[src/rtl/regblock_adapter.sv]
// CTRL/STATUS/CNT/INTR register block behind a 32-bit pass-through CPU port.
// Optional storage parity check: define REGBLOCK_PARITYCHECK_EN.
module regblock_adapter #(
  parameter int          DATA_W     = 32,
  parameter int          ADDR_W     = 4,
  parameter logic [31:0] CTRL_RESET = 32'h0000_0000
) (
  input  logic              clk,
  input  logic              rst,
  input  logic              s_cpuif_req,
  input  logic              s_cpuif_req_is_wr,
  input  logic [ADDR_W-1:0] s_cpuif_addr,
  input  logic [DATA_W-1:0] s_cpuif_wr_data,
  input  logic [DATA_W-1:0] s_cpuif_wr_biten,
  output logic              s_cpuif_req_stall_wr,
  output logic              s_cpuif_req_stall_rd,
  output logic              s_cpuif_rd_ack,
  output logic              s_cpuif_rd_err,
  output logic [DATA_W-1:0] s_cpuif_rd_data,
  output logic              s_cpuif_wr_ack,
  output logic              s_cpuif_wr_err,
  input  logic [31:0]       hwif_in_status,
  input  logic              hwif_in_cnt_incr,
  input  logic [7:0]        hwif_in_intr_set,
  output logic [31:0]       hwif_out_ctrl,
  output logic [15:0]       hwif_out_cnt,
  output logic              hwif_out_irq,
  output logic              parity_error
);

  logic [31:0] ctrl_q, ctrl_nxt;
  logic [15:0] cnt_q, cnt_nxt;
  logic [7:0]  intr_q, intr_nxt, intr_clr;
  logic [31:0] rd_mux;
  logic [31:0] rd_data_q;
  logic        rd_ack_q, wr_ack_q, wr_err_q;

  logic [1:0] widx;
  logic       sel_ctrl, sel_stat, sel_cnt, sel_intr;
  logic       wr_en, rd_en;
  logic       ctrl_we, cnt_we, intr_we;
  logic       unused_addr;

  assign widx        = s_cpuif_addr[3:2];
  assign unused_addr = ^s_cpuif_addr[1:0];
  assign sel_ctrl    = (widx == 2'd0);
  assign sel_stat    = (widx == 2'd1);
  assign sel_cnt     = (widx == 2'd2);
  assign sel_intr    = (widx == 2'd3);
  assign wr_en       = s_cpuif_req & s_cpuif_req_is_wr;
  assign rd_en       = s_cpuif_req & ~s_cpuif_req_is_wr;

  assign ctrl_we = wr_en & sel_ctrl;
  assign cnt_we  = (wr_en & sel_cnt) | hwif_in_cnt_incr;
  assign intr_we = (wr_en & sel_intr) | (|hwif_in_intr_set);

  always_comb begin
    ctrl_nxt = ctrl_q;
    if (ctrl_we)
      ctrl_nxt = (ctrl_q & ~s_cpuif_wr_biten)
               | (s_cpuif_wr_data & s_cpuif_wr_biten);
    // a software write takes priority over a same-cycle increment
    cnt_nxt = cnt_q;
    if (wr_en && sel_cnt)
      cnt_nxt = (cnt_q & ~s_cpuif_wr_biten[15:0])
              | (s_cpuif_wr_data[15:0] & s_cpuif_wr_biten[15:0]);
    else if (hwif_in_cnt_incr)
      cnt_nxt = cnt_q + 16'd1;
    intr_clr = '0;
    if (wr_en && sel_intr)
      intr_clr = s_cpuif_wr_data[7:0] & s_cpuif_wr_biten[7:0];
    // OR-ing the set term last makes a set beat a same-cycle clear
    intr_nxt = (intr_q & ~intr_clr) | hwif_in_intr_set;
  end

  always_comb begin
    rd_mux = '0;
    unique case (1'b1)
      sel_ctrl: rd_mux = ctrl_q;
      sel_stat: rd_mux = hwif_in_status;
      sel_cnt:  rd_mux = {16'h0, cnt_q};
      sel_intr: rd_mux = {24'h0, intr_q};
      default:  rd_mux = '0;
    endcase
  end

  always_ff @(posedge clk) begin
    if (rst) begin
      ctrl_q    <= CTRL_RESET;
      cnt_q     <= '0;
      intr_q    <= '0;
      rd_ack_q  <= 1'b0;
      wr_ack_q  <= 1'b0;
      wr_err_q  <= 1'b0;
      rd_data_q <= '0;
    end else begin
      ctrl_q    <= ctrl_nxt;
      cnt_q     <= cnt_nxt;
      intr_q    <= intr_nxt;
      rd_ack_q  <= rd_en;
      wr_ack_q  <= wr_en;
      wr_err_q  <= wr_en & sel_stat;
      rd_data_q <= rd_en ? rd_mux : '0;
    end
  end

`ifdef REGBLOCK_PARITYCHECK_EN
  logic ctrl_p_q, cnt_p_q, intr_p_q;

  always_ff @(posedge clk) begin
    if (rst) begin
      ctrl_p_q <= ^CTRL_RESET;
      cnt_p_q  <= 1'b0;
      intr_p_q <= 1'b0;
    end else begin
      if (ctrl_we) ctrl_p_q <= ^ctrl_nxt;
      if (cnt_we)  cnt_p_q  <= ^cnt_nxt;
      if (intr_we) intr_p_q <= ^intr_nxt;
    end
  end

  assign parity_error = (^ctrl_q ^ ctrl_p_q)
                      | (^cnt_q  ^ cnt_p_q)
                      | (^intr_q ^ intr_p_q);
`else
  logic unused_we;
  assign unused_we    = ctrl_we ^ cnt_we ^ intr_we;
  assign parity_error = 1'b0;
`endif

  assign s_cpuif_req_stall_wr = 1'b0;
  assign s_cpuif_req_stall_rd = 1'b0;
  assign s_cpuif_rd_ack       = rd_ack_q;
  assign s_cpuif_rd_err       = 1'b0;
  assign s_cpuif_rd_data      = rd_data_q;
  assign s_cpuif_wr_ack       = wr_ack_q;
  assign s_cpuif_wr_err       = wr_err_q;
  assign hwif_out_ctrl        = ctrl_q;
  assign hwif_out_cnt         = cnt_q;
  assign hwif_out_irq         = |(intr_q & ctrl_q[7:0]);

endmodule

[config.mk]
export PLATFORM = ihp-sg13g2
export DESIGN_NAME = regblock_adapter
export DESIGN_NICKNAME = d
export VERILOG_FILES = /design/src/rtl/regblock_adapter.sv
export SDC_FILE = /design/constraint.sdc
export NUM_CORES = 1
export LEC_CHECK = 0
export BUFFER_PORTS_ARGS = -buffer_cell sg13g2_buf_4
export CORE_MARGIN = 35
export CORE_UTILIZATION = 54
export CTS_CLUSTER_SIZE = 6
export DETAILED_ROUTE_END_ITERATION = 12
export MAX_ROUTING_LAYER = Metal4
export PLACE_DENSITY_LB_ADDON = 0.05
export SLEW_MARGIN = 20
export SYNTH_ARGS = -nofsm -noshare
export SYNTH_HDL_FRONTEND = slang
export SYNTH_SLANG_ARGS = --single-unit
[constraint.sdc]
create_clock -name clk -period 3.4 [get_ports clk]
set_input_delay 0.51 -clock clk [delete_from_list [all_inputs] [get_ports clk]]
set_output_delay 0.51 -clock clk [all_outputs]
set_load 0.02 [all_outputs]
==> results of run 1 <==
-- cells in the mapped netlist, drive strengths merged --
library cell   n
and4           3
a221oi         8
nor2b         22
and2          19
or3            1
nor2          36
nor3           9
nand2         74
nand3b         6
and3           7
dfrbpq        91
a22oi         13
o21ai          2
inv           11
mux2          12
tielo          1
a21o           1
a21oi         71
buf           38
nand3         46
tiehi          1
nand4          7
nor4           4
mux4           8
xnor2          1
-- sequential cells by signal, indices dropped and copies added, names as in the netlist --
register	count
intr_q	8
s_cpuif_rd_data	32
s_cpuif_wr_err	1
s_cpuif_wr_ack	1
hwif_out_cnt	16
s_cpuif_rd_ack	1
hwif_out_ctrl	32
-- area by class of cell --
| class | count | area share, % |
|---|---|---|
| timing repair buffer | 230 | 25.10 |
| tie | 95 | 5.625 |
| multi-input combinational | 350 | 28.94 |
| sequential | 91 | 36.37 |
| clock buffer | 17 | 3.197 |
| clock inverter | 5 | 0.2220 |
| inverter | 11 | 0.5477 |
-- final timing paths --
path                                        from                              to  slack (ns)
hold / removal    hwif_out_ctrl[19]$_SDFFE_PP0P_  hwif_out_ctrl[19]$_SDFFE_PP0P_        0.32
setup / recovery                     s_cpuif_req  hwif_out_ctrl[10]$_SDFFE_PP0P_        1.75
hold reg to reg   hwif_out_ctrl[19]$_SDFFE_PP0P_  hwif_out_ctrl[19]$_SDFFE_PP0P_        0.32
setup reg to reg    hwif_out_cnt[3]$_SDFFE_PP0P_   hwif_out_cnt[13]$_SDFFE_PP0P_        2.05
-- stage by stage --
stage	worst slack, ns	hold slack (ns)	util (%)	std cells	power [mW]
2_1_floorplan	2.049	0.2917	-	585	1.586
3_3_place_gp	1.546	0.2987	78.13	777	1.692
3_5_place_dp	1.434	0.3066	78.13	777	1.700
4_1_cts	1.772	0.3164	80.89	799	2.324
5_1_grt	1.674	0.3000	80.89	799	2.379
6_report	1.751	0.3159	80.89	799	2.310
-- placed cells by master, fill, tap and decap left out, drive strengths merged, types with 2 or more instances in the layout --
cell type	instances
buf	247
dfrbpq	91
tiehi	91
nand2	74
a21oi	71
nand3	46
nor2	36
nor2b	22
and2	19
inv	16
a22oi	13
mux2	12
nor3	9
a221oi	8
mux4	8
nand4	7
and3	7
nand3b	6
tielo	4
nor4	4
and4	3
o21ai	2
-- power breakdown --
part / switching (mW) / total, mW / internal [mW]
clock: 0.264 / 0.623 / 0.359
combinational: 0.0945 / 0.204 / 0.109
sequential: 0.0119 / 1.48 / 1.47
-- layer usage --
metal   wire length (um)  GRT usage, %  vias up
Metal1                 -             -     2313
Metal2             13930         22.45     1946
Metal3              9985         12.35      127
Metal4              1116        0.4356        0
Metal5                 0             -        -
-- cell families (layout without fill, tap and decap cells) --
group,Yosys count,in the layout,synth area share (%)
mux,20,20,6.141
buf+inv,49,263,5.757
flops,91,91,52.39
xor+xnor,1,1,0.1706
simple gates,234,234,24.22
other cells,2,95,0.1706
compound gates,95,95,11.15
-- worst min-delay path, delay by kind of cell, from the launching register on --
kind	cells	cell delay (ns)
AO/OA/AOI/OAI	1	0.05
flip-flops	1	0.19
AND/OR/NAND/NOR	1	0.04
==> impl_metrics.tcl, run 1 <==
set metrics [dict create \
    fin_tns_setup_ns 0 \
    post-route-drc-count 0 \
    fin_crit_sh_pct 48.49 \
    yosysWarningCount 1 \
    ios 201 \
    rsz0062_at_grt "false" \
    status "finished with violations" \
    grt_pass1_wl_um 36200 \
    dp_hpwl_um 21610 \
    worstMarginPinSlew_ns 0.3117 \
    rr_worst_depth 5 \
    period_needed_ns 1.649 \
    cts_inserted_buffers 17 \
    dr.pass1.iters 4 \
    ys_types 38 \
    maxSlewViolCount 0 \
    start_util_pct 56.15 \
    dieHeight_um 195.5 \
    seqCellArea_um2 4458 \
    crit_path_frequent_cell "buf_1" \
    antenna_found_initial 0 \
    first_iter_violations 232 \
    worst-path-stages 10 \
    tapcell.inserted 0 \
    maxCapViolCount 0 \
    area_growth_pct 44.05 \
    h-tree-depth 4 \
    dpl_cell_area_um2 11840 \
    holdBufCountCts 0 \
    crit_buf_inv 5 \
    p_leak_nw 278.7 \
    postRouteAntennaNets 0 \
    wl_um 25030 \
    synthCells 492 \
    violations "fanout limit" \
    arrival_ns 1.86 \
    hold_violations 0 \
    cellPowerDensity_nw_per_um2 188.5 \
    port_buffers 194 \
    vdd_drop_max_mv 4.452 \
    antenna_cells 0 \
    multi_input_area_um2 3547 \
    yosys.area.top_type "dfrbpq_1" \
    vias 4386 \
    fmax_mhz 606.6 \
    required_ns 3.61 \
    fill_cells 595 \
    path_clk_slew_ns 0.03 \
    clk_latency_ns 0.33 \
    grt_max_degree 17 \
    viasPerCell 5.489 \
    grt_pass1_vias 4411 \
    whs_path_depth 2 \
    finClkSkew_ns 0.005932 \
    syn_area_um2 8510 \
    clockBufferDepth 2 \
    cts_sinks 91 \
    grt_usage_pct 11.79 \
    fin_area_um2 12260 \
    critical_path.slowest_cell "buf_1" \
    num_rows 32 \
    worstSetupPathType "input port to flip-flop" \
    die_area_um2 38230 \
    wire_per_inst_um 31.33 \
    core-area_um2 15150 \
    synth_top_area_share_pct 52.39 \
    grt-ovfl-total 0 \
    startpoint_type "input port" \
    drv_fanout 1 \
    drive_gt1_share_pct 28.29 \
    fin_nets 909 \
    crit_fanout 8 \
    cp-end-kind "flip-flop" \
    maxSlewHeadroom_pct 87.57 \
    crit_family "buffers and inverters" \
    cp_slowest_stage_delay_ns 0.23 \
    ys_ff_latch 91 \
    cts_tree "done" \
    synth.avg_cell_area_um2 17.30 \
    crit_chain "buf_4, nand2_1, nor3_1, buf_1, buf_1, buf_1, buf_1, nand2_1, nand2_1, a21oi_1" \
    ys_seq_area_share_pct 52.39 \
    ys_top_cells_by_area "dfrbpq_1, a21oi_1, nand2_1" \
    place_congestion 0.7398 \
    die_w_um 195.5 \
    post-cts-setup-buffer-count 0 \
    final-setup-viol-count 0 \
    min_path_type "flip-flop to flip-flop" \
    cts-root-buf "buf_4" \
    cts-resized-gates 0 \
]
Note: power is estimated with default switching activity, not from simulation.
==> inputs of run 2 (changes only) <==
Settings changed: ABC_AREA set to 1, CORE_UTILIZATION 54 to 45.
Clock period 3.4 ns to 1.4 ns, I/O delays scaled along.
==> run 2 against run 1 <==
Compared with the run above: the run still ends with fanout limit unresolved; worst setup slack lost 1.7 ns; utilization shrank 9.4 points; cell count grew 9.0%; hold slack lost 0.27 ns; sequential share of layout area shrank 0.21 points; first-iteration DRC count grew 31%; sequential power grew 150%; clock skew shrank 0.0025 ns; die area grew 9.4%; critical path depth is the same; total power grew to 2.5 times the previous value; largest cell class unchanged.
==> impl_metrics.tcl, run 2 <==
set metrics [dict create \
    status "finished with violations" \
    violations "fanout limit" \
    final-setup-viol-count 0 \
    maxSlewViolCount 0 \
    port_buffers 194 \
    grt_usage_pct 11.40 \
    first_iter_violations 304 \
    drv_fanout 1 \
    wl_metal2_um 14000 \
    grt_max_degree 17 \
    pre_cts_ws_ns 0.01626 \
    ys_seq_area_share_pct 54.79 \
    maxCapViolCount 0 \
    grt-ovfl-total 0 \
    num_rows 34 \
    drive_gt1_share_pct 26.18 \
    cts_inserted_buffers 17 \
    antenna_found_initial 0 \
    maxSlewHeadroom_pct 87.32 \
    clockBufferDepth 2 \
    viasPerCell 5.365 \
    path_clk_slew_ns 0.04 \
    cts_sinks 91 \
    finish.utilization_pct 71.49 \
    post-route-drc-count 0 \
    dp_cells 836 \
    finalPower_mw 5.890 \
    fin_crit_sh_pct 95.55 \
    fmax_mhz 747.6 \
    ios 201 \
    fin_nets 971 \
    clk_latency_ns 0.33 \
    cts-root-buf "buf_4" \
    min_path_type "input port to flip-flop" \
    crit_fanout 3 \
    finClkSkew_ns 0.003394 \
    synthFlopType "dfrbpq_1" \
    final_cell_mix "buf_4, tiehi, dfrbpq_1" \
    yosys.area.top_type "dfrbpq_1" \
    dp_hpwl_um 22280 \
    start_util_pct 47.11 \
    layout_commonest_cell "buf_4" \
    fin_tns_setup_ns 0 \
    layout_setup_ws_ns 0.06233 \
    dr.pass1.iters 4 \
    required_ns 1.61 \
    grt_pass1_vias 4833 \
    period_needed_ns 1.338 \
    tapcell.inserted 0 \
    ys_types 25 \
    cellPowerDensity_nw_per_um2 477.0 \
    vdd_drop_max_mv 8.327 \
    startpoint_type "flip-flop" \
    grt_pass1_wl_um 38020 \
    syn_area_um2 8138 \
    place_congestion 0.7144 \
    ys_top_cells_by_area "dfrbpq_1, a21oi_1, nor3_1" \
    dieHeight_um 204.5 \
    synth_top_area_share_pct 54.79 \
    arrival_ns 1.55 \
    cp-end-kind "flip-flop" \
    rsz0062_at_grt "true" \
    core-area_um2 17270 \
    cts_tree "done" \
    ys_ff_latch 91 \
    postRouteAntennaNets 0 \
    wl_metal3_um 11550 \
    synthCells 526 \
    antenna_cells 0 \
    worstMarginPinSlew_ns 0.3179 \
    h-tree-depth 4 \
    wire_per_inst_um 30.30 \
    stdcell_count 871 \
    die_area_um2 41810 \
    dr_wl_metal4_um 843 \
    yosysWarningCount 1 \
    wl_um 26400 \
    synth.avg_cell_area_um2 15.47 \
    vias 4673 \
    area_growth_pct 51.75 \
    hold_violations 0 \
    synth_common_cells "dfrbpq_1, a21oi_1, inv_1" \
    synth_most_common_cell "dfrbpq_1" \
    fill_cells 796 \
    worstSetupPathType "flip-flop to flip-flop" \
    p_leak_nw 403.9 \
    die_w_um 204.5 \
]
[run 2: cell types whose count changed after synthesis, moves of 15 or more]
cell and delta:
nor3_1 +61, nor2b_1 -21, inv_1 +64, a22oi_1 +25, o21ai_1 +24, and2_1 -17
nand3_1 -36, nand2_1 -32, a21oi_1 +15, buf_1 +17
[run 2: area by class of cell]
type / count / area [um2] / share of cell area, %
timing repair buffer: 253 / 3282 / 26.58
clock inverter: 5 / 27.22 / 0.2204
clock buffer: 27 / 464.5 / 3.761
multi-input combinational: 326 / 3005 / 24.33
sequential: 91 / 4465 / 36.16
tie: 95 / 689.5 / 5.583
inverter: 74 / 415.5 / 3.365
[run 2: report_power, final]
group          internal (mW)  switching, mW
Sequential              3.60         0.0395
Combinational          0.283          0.306
Clock                  0.953          0.705
Total                   4.84           1.05
[run 2: metrics by stage]
stage | hold WS [ns] | area (um2)
2_1_floorplan | 0.2908 | 8820
3_3_place_gp | 0.2893 | 11820
3_5_place_dp | 0.2933 | 11820
4_1_cts | 0.02077 | 12310
5_1_grt | 0.01817 | 12350
6_report | 0.04277 | 12350
[run 2: path summary, 6_finish.rpt]
check,slack [ns],cells after the start,from,end
setup / recovery,0.06,10,hwif_out_cnt[2]$_SDFFE_PP0P_,hwif_out_cnt[14]$_SDFFE_PP0P_
hold / removal,0.04,3,hwif_in_intr_set[5],intr_q[5]$_SDFF_PP0_
setup reg to reg,0.06,10,hwif_out_cnt[2]$_SDFFE_PP0P_,hwif_out_cnt[14]$_SDFFE_PP0P_
hold reg to reg,0.30,2,hwif_out_ctrl[25]$_SDFFE_PP0P_,hwif_out_ctrl[25]$_SDFFE_PP0P_
[run 2: cell families after synthesis]
logic type,synth area share [%]
flip-flops,54.79
buffers and inverters,8.162
AND/OR/NAND/NOR,17.19
AO/OA/AOI/OAI,19.50
XOR/XNOR,0.1784
other,0.1784
[run 2: per-layer routing]
metal	GRT usage [%]	up-vias	share of wire, %
Metal4	0.08267	0	3.2
Metal3	13.10	119	44
Metal1	-	2465	-
Metal5	-	-	0
Metal2	20.57	2089	53
[run 2: what timing repair did]
| action | 4_1_cts | 5_1_grt |
|---|---|---|
| setup buffers | 0 | 2 |
| hold endpoints to repair | 0 | 1 |
| endpoints found under the setup margin | 0 | 6 |
| gates resized for setup | 0 | 1 |
| hold buffers | 0 | 1 |
[run 2: worst max-delay path: stages, from the launching register on]
cell and delay (ns):
dfrbpq_2 0.22, inv_8 0.03, nor3_2 0.11, nand4_1 0.15, nor3_2 0.13, nand4_1 0.16
nor3_2 0.15, inv_1 0.07, nand2_1 0.04, nand3_1 0.08, a21oi_2 0.08
